===== src/rtl/sobel_pkg.sv =====
// Shared definitions for the Sobel gradient engine.
//   SOBEL_LAT     : register stages between input acceptance and the output
//   SOBEL_MAX_W   : internal width of the stage record gradient fields;
//                   supports PIX_W up to 13
//   P0..P8        : window pixel indices, row-major, P0 = top-left
//   sobel_stage_t : stage record {valid, gx, gy}
//   sobel_abs     : absolute value of a stage-record gradient
package sobel_pkg;

    localparam int SOBEL_LAT   = 3;
    localparam int SOBEL_MAX_W = 16;

    localparam int P0 = 0;
    localparam int P1 = 1;
    localparam int P2 = 2;
    localparam int P3 = 3;
    localparam int P4 = 4;
    localparam int P5 = 5;
    localparam int P6 = 6;
    localparam int P7 = 7;
    localparam int P8 = 8;

    typedef struct packed {
        logic                          valid;
        logic signed [SOBEL_MAX_W-1:0] gx;
        logic signed [SOBEL_MAX_W-1:0] gy;
    } sobel_stage_t;

    // Gradients never reach the most negative value, so the negation cannot wrap.
    function automatic logic [SOBEL_MAX_W-1:0] sobel_abs(input logic signed [SOBEL_MAX_W-1:0] v);
        return v[SOBEL_MAX_W-1] ? -v : v;
    endfunction

endpackage


===== src/rtl/sobel_kernel_sum.sv =====
// 1-2-1 weighted sum a + 2b + c of three unsigned pixels (combinational).
//   a_i, b_i, c_i : unsigned pixels, PIX_W bits
//   sum_o         : unsigned sum, PIX_W+2 bits (the result cannot overflow)
module sobel_kernel_sum #(
    parameter int PIX_W = 8
) (
    input  logic [PIX_W-1:0] a_i,
    input  logic [PIX_W-1:0] b_i,
    input  logic [PIX_W-1:0] c_i,
    output logic [PIX_W+1:0] sum_o
);

    assign sum_o = {2'b00, a_i} + {1'b0, b_i, 1'b0} + {2'b00, c_i};

endmodule


===== src/rtl/sobel_gradient_engine.sv =====
// Three-stage pipelined 3x3 Sobel operator with valid/ready on both sides.
//   S1: four 1-2-1 partial sums.  S2: Gx/Gy differences.
//   S3: |Gx|+|Gy|, threshold compare; S3 is the output register.
// Ports:
//   clk, rst                       clock, synchronous active-high reset
//   enable                         1 = accept new windows
//   in_valid/in_ready/in_pixels    window input, p0 at MSB .. p8 at LSB
//   threshold                      edge threshold, sampled when S3 loads
//   out_valid/out_ready            result handshake
//   out_gx, out_gy (signed), out_mag, out_edge   result
//   busy                           any stage holds valid data
//   count_clear, edge_count        saturating count of delivered edge results
module sobel_gradient_engine
    import sobel_pkg::*;
#(
    parameter  int PIX_W  = 8,
    parameter  int CNT_W  = 16,
    localparam int GRAD_W = PIX_W + 3
) (
    input  logic                     clk,
    input  logic                     rst,
    input  logic                     enable,
    input  logic                     in_valid,
    output logic                     in_ready,
    input  logic [9*PIX_W-1:0]       in_pixels,
    input  logic [GRAD_W-1:0]        threshold,
    output logic                     out_valid,
    input  logic                     out_ready,
    output logic signed [GRAD_W-1:0] out_gx,
    output logic signed [GRAD_W-1:0] out_gy,
    output logic [GRAD_W-1:0]        out_mag,
    output logic                     out_edge,
    output logic                     busy,
    input  logic                     count_clear,
    output logic [CNT_W-1:0]         edge_count
);

    // Unpack the window so the kernel taps read as named pixel indices.
    logic [PIX_W-1:0] pix [9];
    for (genvar gi = 0; gi < 9; gi++) begin : g_unpack
        assign pix[gi] = in_pixels[(8-gi)*PIX_W +: PIX_W];
    end

    logic [PIX_W+1:0] gx_pos_d, gx_neg_d, gy_pos_d, gy_neg_d;

    sobel_kernel_sum #(.PIX_W(PIX_W)) u_gx_pos (
        .a_i(pix[P2]), .b_i(pix[P5]), .c_i(pix[P8]), .sum_o(gx_pos_d));
    sobel_kernel_sum #(.PIX_W(PIX_W)) u_gx_neg (
        .a_i(pix[P0]), .b_i(pix[P3]), .c_i(pix[P6]), .sum_o(gx_neg_d));
    sobel_kernel_sum #(.PIX_W(PIX_W)) u_gy_pos (
        .a_i(pix[P6]), .b_i(pix[P7]), .c_i(pix[P8]), .sum_o(gy_pos_d));
    sobel_kernel_sum #(.PIX_W(PIX_W)) u_gy_neg (
        .a_i(pix[P0]), .b_i(pix[P1]), .c_i(pix[P2]), .sum_o(gy_neg_d));

    // Pipeline state
    logic                     s1_valid_q;
    logic [PIX_W+1:0]         gx_pos_q, gx_neg_q, gy_pos_q, gy_neg_q;
    sobel_stage_t             s2_q, s2_d;
    logic                     out_valid_q;
    logic signed [GRAD_W-1:0] out_gx_q, out_gy_q;
    logic [GRAD_W-1:0]        out_mag_q, mag_d;
    logic                     out_edge_q;
    logic [CNT_W-1:0]         edge_count_q;

    // The whole pipeline moves as one unit: it only holds when the output
    // register is full and not being taken, so no bubble is ever squeezed.
    logic advance, accept;
    assign advance  = !out_valid_q || out_ready;
    assign in_ready = enable && advance && !rst;
    assign accept   = in_valid && in_ready;

    logic signed [GRAD_W-1:0] gx_diff, gy_diff;
    assign gx_diff = $signed({1'b0, gx_pos_q}) - $signed({1'b0, gx_neg_q});
    assign gy_diff = $signed({1'b0, gy_pos_q}) - $signed({1'b0, gy_neg_q});

    always_comb begin
        s2_d       = s2_q;
        s2_d.valid = s1_valid_q;
        if (s1_valid_q) begin
            s2_d.gx = SOBEL_MAX_W'(gx_diff);
            s2_d.gy = SOBEL_MAX_W'(gy_diff);
        end
    end

    // |Gx|+|Gy| is bounded by 8*(2^PIX_W-1), so it always fits in GRAD_W.
    assign mag_d = GRAD_W'(sobel_abs(s2_q.gx) + sobel_abs(s2_q.gy));

    always_ff @(posedge clk) begin
        if (rst) begin
            s1_valid_q  <= 1'b0;
            gx_pos_q    <= '0;
            gx_neg_q    <= '0;
            gy_pos_q    <= '0;
            gy_neg_q    <= '0;
            s2_q        <= '0;
            out_valid_q <= 1'b0;
            out_gx_q    <= '0;
            out_gy_q    <= '0;
            out_mag_q   <= '0;
            out_edge_q  <= 1'b0;
        end else if (advance) begin
            s1_valid_q <= accept;
            if (accept) begin
                gx_pos_q <= gx_pos_d;
                gx_neg_q <= gx_neg_d;
                gy_pos_q <= gy_pos_d;
                gy_neg_q <= gy_neg_d;
            end
            s2_q        <= s2_d;
            out_valid_q <= s2_q.valid;
            // Result data only changes when a real result arrives.
            if (s2_q.valid) begin
                out_gx_q   <= s2_q.gx[GRAD_W-1:0];
                out_gy_q   <= s2_q.gy[GRAD_W-1:0];
                out_mag_q  <= mag_d;
                out_edge_q <= (mag_d > threshold);
            end
        end
    end

    // Clear wins over a same-cycle increment.
    always_ff @(posedge clk) begin
        if (rst || count_clear) begin
            edge_count_q <= '0;
        end else if (out_valid_q && out_ready && out_edge_q && (edge_count_q != '1)) begin
            edge_count_q <= edge_count_q + CNT_W'(1);
        end
    end

    assign out_valid  = out_valid_q;
    assign out_gx     = out_gx_q;
    assign out_gy     = out_gy_q;
    assign out_mag    = out_mag_q;
    assign out_edge   = out_edge_q;
    assign busy       = s1_valid_q || s2_q.valid || out_valid_q;
    assign edge_count = edge_count_q;

endmodule


===== config.mk =====
export PLATFORM = ihp-sg13g2
export DESIGN_NAME = sobel_gradient_engine
export DESIGN_NICKNAME = d
export VERILOG_FILES = /design/src/rtl/sobel_pkg.sv /design/src/rtl/sobel_kernel_sum.sv /design/src/rtl/sobel_gradient_engine.sv
export SDC_FILE = /design/constraint.sdc
export NUM_CORES = 1
export LEC_CHECK = 0
export BUFFER_PORTS_ARGS = -buffer_cell sg13g2_buf_2
export CAP_MARGIN = 15
export CORE_MARGIN = 30
export CORE_UTILIZATION = 39
export DETAILED_ROUTE_END_ITERATION = 8
export PLACE_DENSITY = 0.6
export SLEW_MARGIN = 20
export SYNTH_ARGS = -nofsm -noshare
export SYNTH_HDL_FRONTEND = slang
export SYNTH_SLANG_ARGS = --single-unit

===== constraint.sdc =====
create_clock -name clk -period 2.61 [get_ports clk]
set_clock_uncertainty 0.1 [all_clocks]
set_input_delay 0 -clock clk [delete_from_list [all_inputs] [get_ports clk]]
set_output_delay 0 -clock clk [all_outputs]
set_load 0.02 [all_outputs]

==> results of run 1 <==
## sequential cells by signal (all words and copies together), names as in the netlist, 11 cells and up
register	flops
s2_q	23
out_mag	11
edge_count	16
out_gy	11
out_gx	11
## cell families (layout without fill, tap and decap cells)
logic type      count (synthesis)  in the layout  synth area share
other cells                     1            115         0.0004098
compound gates                322            322            0.1826
flops                         115            115            0.3181
buf+inv                       153            387           0.07109
simple gates                  559            559            0.2694
xor+xnor                      182            182            0.1492
mux                             9              9          0.009220
## final timing paths
| check | start | end | slack, ns | depth (start not counted) |
|---|---|---|---|---|
| worst max-delay path | in_pixels[57] | gy_neg_q[9] | 0.14 | 14 |
| worst min-delay path | in_pixels[12] | gy_pos_q[6] | 0.02 | 5 |
| worst max register to register | s2_q[0] | out_edge | 0.25 | 12 |
| worst min register to register | out_gy[2] | out_gy[2] | 0.19 | 2 |
## layer usage
| metal | wire, um | vias up | GRT usage |
|---|---|---|---|
| Metal5 | 18 | - | 0 |
| Metal1 | - | 5185 | - |
| Metal3 | 17430 | 119 | 0.1097 |
| Metal2 | 19120 | 4157 | 0.1555 |
| Metal4 | 726 | 3 | 0 |
## repair_timing
action,CTS,global route
hold buffers,61,0
endpoints found under the hold margin,61,0
setup endpoints to repair,0,1
setup buffers,0,3
## power by group through the flow
stage	Clock [mW]	Combinational [mW]	Sequential, mW
2_1_floorplan	0	0.904	2.56
3_3_place_gp	0	1.11	2.58
3_5_place_dp	0	1.13	2.58
4_1_cts	2.59	1.23	2.56
5_1_grt	2.68	1.37	2.57
6_report	2.55	1.23	2.56
## cells in the final DEF, fill, tap and decap left out, types with 2 or more instances in the layout
master	Yosys	routed
xnor2_1	136	136
or2_1	25	25
xor2_1	46	46
a21o_1	25	25
a221oi_1	29	29
or3_1	6	6
a21oi_1	109	109
nand4_1	21	21
nor3_2	4	4
buf_16	3	16
nand3_1	57	57
and2_1	30	30
a21oi_2	5	5
nand2_1	131	131
buf_1	76	82
mux2_1	9	9
inv_1	47	60
a22oi_1	18	18
nor3_1	39	39
and3_1	11	11
nor4_1	7	7
or4_1	2	2
buf_8	3	33
nor2_1	141	141
nor2b_1	38	38
dlygate4sd3_1	0	61
o21ai_1	135	135
tiehi	1	115
nand2b_1	38	38
buf_2	19	135
and4_1	4	4
dfrbpq_1	115	115
## layout make-up
type                            instances  share of cell area
Timing Repair Buffer                  278              0.1284
Clock inverter                         13            0.003227
Tie cell                              115             0.03806
Sequential cell                       115              0.2569
Clock buffer                           49             0.06860
Inverter                               47             0.01167
Multi-Input combinational cell       1072              0.4931
## worst max-delay path, cell delays in order
cell and delay [ns]:
buf_2 0.07, dlygate4sd3_1 0.37, o21ai_1 0.13, and2_1 0.13
a21o_1 0.15, a221oi_1 0.36, o21ai_1 0.21, a21oi_2 0.15
o21ai_1 0.09, o21ai_1 0.04, dlygate4sd3_1 0.38, nand3_1 0.07
dlygate4sd3_1 0.39, o21ai_1 0.04
## through the flow
stage | power (mW) | setup WS, ns | hold slack (ns)
2_1_floorplan | 3.464 | 0.4531 | 0.007365
3_3_place_gp | 3.685 | 0.3189 | 0.1133
3_5_place_dp | 3.708 | 0.2671 | 0.1175
4_1_cts | 6.382 | 0.1869 | 0.001771
5_1_grt | 6.629 | 0.01364 | 0.02025
6_report | 6.343 | 0.1414 | 0.01663
==> flow_summary.ini, run 1 <==
[timing]
finalSetupViolCount = 0
drv_fanout = 1
tightest_slew_ns = 0.4139
rsz0062_at_grt = false
max_slew_margin = 0.8349
finalHoldViolCount = 0
fin_crit_ns = 2.469
finalCritPeriodShare = 0.9458
slew_violations = 0
finalSetupTns_ns = 0
fmax_mhz = 405.1

[synthesis]
synth_seq_area_share = 0.3181
synth_commonest_cells = nor2_1 (141), xnor2_1 (136), o21ai_1 (135), nand2_1 (131), dfrbpq_1 (115)
netlist_instances = 1341
synth_top_area_share = 0.3181
yosys.area.top_type = dfrbpq_1
syn_area_per_cell_um2 = 13.21
synthDistinctLibCells = 38
netlist_area_um2 = 17710
ys.flop_type = dfrbpq_1
synth_warnings = 1
synth.most_common_cell = nor2_1
synth_seq_cells = 115
yosys-top-cells-area = dfrbpq_1 (32%), xnor2_1 (11%), o21ai_1 (6.9%)

[grt]
grt_antenna_before_repair = 0
grt-ovfl-total = 0
grt_usage = 0.06516
grt_pass1_vias = 9449
grt_first_pass_wirelength_um = 58120
grt_start_max_net_pins = 17

[detailed_routing]
drtAntennaViolNets = 0
drc = 0
firstDrtPassIters = 4
wl_per_cell_um = 22.08
drtIter0Drc = 493
dr_total_vias = 9464
vias_per_cell = 5.603
wl_um = 37290

[die]
dieArea_um2 = 74590
core-area_um2 = 45010
row_count = 56
nWellTaps = 0
start_util = 0.3935
die_x_um = 273.1
io_pins = 142
dieHeight_um = 273.1

[setup_path]
required_ns = 2.74
crit_type = in2reg
arrival_ns = 2.60
worst_setup_path_start_kind = input pin
end_kind = flop
crit_fanout = 6

[power]
p_int_mw = 4.904
comb_power_share = 0.194
ir_drop_mv = 7.569
pwr-share-clk = 0.402
power_switching_mw = 1.437
powerDensity_nw_per_um2 = 289.3
switching_share = 0.2265
seqPwrFrac = 0.404
p_leak_nw = 1548

[clocking]
clk_pin_slew_ns = 0.02
cts_buffers = 49
cts-resized-gates = 0
cts-root-buf = buf_8
cts_tree = done
clk_latency_ns = 0.37
clock_sinks = 115
clockBufferDepth = 3
htreeDepth = 5

[final_layout]
drive_gt1_frac = 0.1172
multi_input_area_um2 = 10810
seqCellArea_um2 = 5634
layoutNonFillerInstCount = 1689
fillers = 2767
antenna_cells = 0
utilization = 0.4871
final_area_um2 = 21930
syn_to_final_growth_pct = 23.80
nets = 1767

[outcome]
status = finished with violations
violations = max-fanout violations

[place]
io_buffers = 133
gp_congestion = 0.5416
placed_cells = 1563
placed_cell_area_um2 = 19330
hpwl_um = 30020

[run]
maxCapViolCount = 0

[hold_path]
hold_path.class = in2reg
Power figures use the tool's default switching activity.
==> run 2, diff against run 1 <==
Settings changed: MAX_ROUTING_LAYER set to Metal4, TNS_END_PERCENT set to 100.
==> run 2 against run 1 <==
The run still ends with max-fanout violations unresolved. First-iteration DRC count shrank 4.5%. Maximum frequency rose by 0.29%. Register-to-register slack improved by 0.02 ns. Highest routed layer is now Metal4.
==> flow_summary.ini, run 2 (same netlist as run 1, synthesis figures left out) <==
[grt]
grt_first_pass_wirelength_um = 58190
grt-ovfl-total = 0
grt_antenna_before_repair = 0
grt_usage = 0.09022
grt_start_max_net_pins = 17
grt_pass1_vias = 9518

[setup_path]
slowest_stage = dlygate4sd3_1
max_stage_delay_ns = 0.39
crit_type = in2reg
cp_cell_sequence = buf_2 > dlygate4sd3_1 > o21ai_1 > and2_1 > a21o_1 > a221oi_1 > o21ai_1 > a21oi_2 > o21ai_1 > o21ai_1 > dlygate4sd3_1 > nand3_1 > dlygate4sd3_1 > o21ai_1
crit_fanout = 6
rr_endpoint = out_edge
r2r_start = s2_q[0]
required_ns = 2.75
worst-r2r-cell-count = 12
crit_family = buffers and inverters
rrSetupSlack_ns = 0.27
crit_buf_inv = 4
worst_setup_path_start_kind = input pin
crit_top_cell = o21ai_1
arrival_ns = 2.60
end_kind = flop

[die]
die_x_um = 273.1
row_count = 56
start_util = 0.3935
core-area_um2 = 45010
io_pins = 142
dieHeight_um = 273.1
nWellTaps = 0
dieArea_um2 = 74590

[hold_path]
holdPathEnd = gy_pos_q[6]
hold_depth = 5
hold_start = in_pixels[12]
hold_path.class = in2reg

[timing]
fmax_mhz = 406.2
drv_fanout = 1
finalSetupTns_ns = 0
finalSetupViolCount = 0
rsz0062_at_grt = false
finalHoldViolCount = 0
tightest_slew_ns = 0.4156
whs_ns = 0.01103
slew_violations = 0
max_slew_margin = 0.8342
finalCritPeriodShare = 0.9431
fin_crit_ns = 2.462

[place]
gp_congestion = 0.6750
hpwl_um = 30020
io_buffers = 133
placed_cell_area_um2 = 19330
placed_cells = 1563

[clocking]
clockBufferDepth = 3
cts-resized-gates = 0
cts_buffers = 49
cts_tree = done
cts-root-buf = buf_8
clk_pin_slew_ns = 0.02
htreeDepth = 5
clock_sinks = 115
clk_latency_ns = 0.37

[final_layout]
layoutNonFillerInstCount = 1689
drive_gt1_frac = 0.1172
largest_register_ff_count = 23
layout_common_cells = nor2_1 (141), xnor2_1 (136), o21ai_1 (135), buf_2 (135), nand2_1 (131)
syn_to_final_growth_pct = 23.80
fillers = 2767
nets = 1767
multi_input_area_um2 = 10810
seqCellArea_um2 = 5634
antenna_cells = 0
final_area_um2 = 21930
largest-register = s2_q
layout_commonest_cell = nor2_1

[run]
maxCapViolCount = 0

[outcome]
status = finished with violations
violations = max-fanout violations

[detailed_routing]
drc = 0
firstDrtPassIters = 4
dr_total_vias = 9496
drtAntennaViolNets = 0
vias_per_cell = 5.622
wl_metal2_um = 19210
drtIter0Drc = 471
wl_per_cell_um = 22.09
wl_um = 37320
wl_metal3_um = 17490
wl_metal4_um = 621

[power]
p_leak_nw = 1548
powerDensity_nw_per_um2 = 289.5
ir_drop_mv = 7.576
## run 2: per-stage QoR
step / util / setup WS [ns] / total power [mW]
2_1_floorplan: - / 0.4531 / 3.464
6_report: 0.4871 / 0.1485 / 6.347
5_1_grt: 0.4871 / 0.01985 / 6.634
3_3_place_gp: 0.4295 / 0.3189 / 3.685
3_5_place_dp: 0.4295 / 0.2671 / 3.708
4_1_cts: 0.4866 / 0.1869 / 6.382
## run 2: repair_timing
action,CTS,global route
setup endpoints to repair,0,1
hold buffers,61,0
endpoints found under the hold margin,61,0
setup buffers,0,3
## run 2: worst register-to-register path, delay by kind of cell (launching register included)
kind,cells,stage delay (ns)
mux,1,0.13
flops,1,0.23
xor+xnor,1,0.18
compound gates,7,1.00
simple gates,3,0.60
## run 2: layout make-up
cell class                 count  area share
sequential                   115      0.2569
tie                          115     0.03806
clock inverter                13    0.003227
clock buffer                  49     0.06860
timing repair buffer         278      0.1284
multi-input combinational   1072      0.4931
inverter                      47     0.01167
## run 2: worst max-delay path by stage
stage	startpoint	end	slack, ns	cells past startpoint
after floorplan	s2_q[1]	out_edge	0.45	14
after global placement	s2_q[17]	out_edge	0.32	13
after detailed placement	s2_q[0]	out_edge	0.27	12
after CTS	in_pixels[57]	gy_neg_q[9]	0.19	14
after global routing	in_pixels[66]	gy_neg_q[9]	0.02	15
final	in_pixels[57]	gy_neg_q[9]	0.15	14
## run 2: metal layers
metal   part of all wire  vias to the layer above  GRT usage
Metal5                 0                        -          -
Metal4             0.017                        0          0
Metal2              0.51                     4185     0.1554
Metal1                 -                     5187          -
Metal3              0.47                      124     0.1099
## run 2: power by group
group          switching [mW]  internal (mW)  total, mW
Sequential             0.0585           2.50       2.56
Combinational           0.659          0.573       1.23
Clock                   0.723           1.83       2.55
Total                    1.44           4.91       6.35
==> run 3, diff against run 2 <==
Settings changed: CORE_ASPECT_RATIO set to 0.8, CORE_UTILIZATION 39 to 50, PLACE_DENSITY 0.6 to 0.74.
==> run 3 against run 2 <==
The flow finishes with violations (negative hold slack, max-fanout violations). Register-to-register slack worse by 0.02 ns. Cell count hardly changed. Die area is 17% lower. Worst hold slack worse by 0.015 ns. First-iteration DRC count is 19% higher. Critical path type unchanged.
==> flow_summary.ini, run 3 (same netlist as run 1, synthesis figures left out) <==
[outcome]
status = finished with violations
violations = negative hold slack, max-fanout violations

[timing]
finalHoldViolCount = 1
fin_crit_ns = 2.507
tightest_slew_ns = 0.3524
finalSetupViolCount = 0
drv_fanout = 1
fmax_mhz = 398.9
finalCritPeriodShare = 0.9605
max_slew_margin = 0.8595
finalSetupTns_ns = 0
whs_ns = -0.003986
slew_violations = 0

[clocking]
clk_latency_ns = 0.36
clk_pin_slew_ns = 0.02
cts_buffers = 49
clockBufferDepth = 3
htreeDepth = 5
cts-root-buf = buf_8
clock_sinks = 115
cts_tree = done

[final_layout]
drive_gt1_frac = 0.1214
largest_register_ff_count = 23
layout_common_cells = nor2_1 (141), buf_2 (138), xnor2_1 (136), o21ai_1 (135), nand2_1 (131)
nets = 1766
layout_commonest_cell = nor2_1
syn_to_final_growth_pct = 23.64
largest-register = s2_q
antenna_cells = 0

[setup_path]
end_kind = flop
required_ns = 2.75
worst_setup_path_start_kind = input pin
crit_type = in2reg
arrival_ns = 2.65
crit_fanout = 6

[place]
io_buffers = 133
hpwl_um = 29710
gp_congestion = 0.6498

[power]
seqPwrFrac = 0.402
p_int_mw = 4.903
power_mw = 6.382
p_leak_nw = 937.7
power_switching_mw = 1.478
ir_drop_mv = 9.640
comb_power_share = 0.196
switching_share = 0.2316
powerDensity_nw_per_um2 = 291.4
pwr-share-clk = 0.402

[detailed_routing]
wl_um = 37930
dr_total_vias = 9629
drtAntennaViolNets = 0
drc = 0
wl_per_cell_um = 22.47
drtIter0Drc = 562
vias_per_cell = 5.704
firstDrtPassIters = 5

[grt]
grt-ovfl-total = 0
grt_first_pass_wirelength_um = 60240
grt_antenna_before_repair = 0
grt_usage = 0.1109
grt_pass1_vias = 9693
grt_start_max_net_pins = 17

[die]
die_x_um = 270.4
dieHeight_um = 228.3
core-area_um2 = 34890
row_count = 44
start_util = 0.5077
io_pins = 142
nWellTaps = 0
dieArea_um2 = 61750

[hold_path]
hold_path.class = in2reg

[run]
maxCapViolCount = 0
run 3: cell types whose count changed in the layout (fill, tap and decap cells not counted):
cell	delta
dlygate4sd3_1	-5
buf_2	+3
a21oi_1	-2
a21oi_2	+2
and2_1	-1
and2_2	+1
buf_4	+1
run 3: metrics by stage:
stage | worst slack (ns) | utilization | instance area, um2 | cells
6_report | 0.1031 | 0.6277 | 21900 | 1688
5_1_grt | -0.009043 | 0.6277 | 21900 | 1688
4_1_cts | 0.05752 | 0.6245 | 21790 | 1676
3_5_place_dp | 0.2449 | 0.5531 | 19300 | 1558
3_3_place_gp | 0.3320 | 0.5531 | 19300 | 1558
2_1_floorplan | 0.4531 | - | 18540 | 1455
run 3: path summary, 6_finish.rpt:
kind                      start          end  slack, ns  depth (start not counted)
setup / recovery  in_pixels[49]  gx_pos_q[8]       0.10                         16
hold / removal    in_pixels[42]  gx_neg_q[4]     -0.004                          5
setup reg to reg       s2_q[16]     out_edge       0.25                         14
hold reg to reg       out_gy[5]    out_gy[5]       0.19                          2
run 3: repair_timing:
| item | in CTS | in global routing |
|---|---|---|
| endpoints found under the setup margin | 0 | 5 |
| setup buffers | 0 | 12 |
| resized for setup | 0 | 3 |
| hold buffers | 56 | 0 |
| endpoints found under the hold margin | 58 | 0 |
run 3: metal layers:
| layer | routed length [um] | GRT usage | vias up |
|---|---|---|---|
| Metal5 | 0 | - | - |
| Metal4 | 756 | 0.0005644 | 0 |
| Metal3 | 16430 | 0.1272 | 148 |
| Metal2 | 20740 | 0.2003 | 4286 |
| Metal1 | - | - | 5195 |
run 3: area by class of cell:
type / instances / area [um2]
timing repair buffer: 277 / 2776
clock inverter: 13 / 70.76
tie: 115 / 834.6
multi-input combinational: 1072 / 10820
sequential: 115 / 5634
fill: 1881 / 12990
clock buffer: 49 / 1504
inverter: 47 / 255.8
run 3: worst max-delay path, stage by stage:
cell	delay [ns]
dlygate4sd3_1	0.36
buf_2	0.11
a21oi_1	0.16
a21oi_2	0.06
and2_2	0.12
or2_1	0.12
nor3_1	0.16
a21oi_2	0.09
o21ai_1	0.20
nor2_1	0.08
o21ai_1	0.14
nand3_1	0.11
nand3_1	0.07
dlygate4sd3_1	0.38
nand3_1	0.08
dlygate4sd3_1	0.39
run 3: power groups by stage:
stage | sequential, mW | clock, mW | combinational [mW]
2_1_floorplan | 2.56 | 0 | 0.904
3_3_place_gp | 2.58 | 0 | 1.10
3_5_place_dp | 2.58 | 0 | 1.13
4_1_cts | 2.57 | 2.59 | 1.22
5_1_grt | 2.57 | 2.70 | 1.38
6_report | 2.57 | 2.57 | 1.25
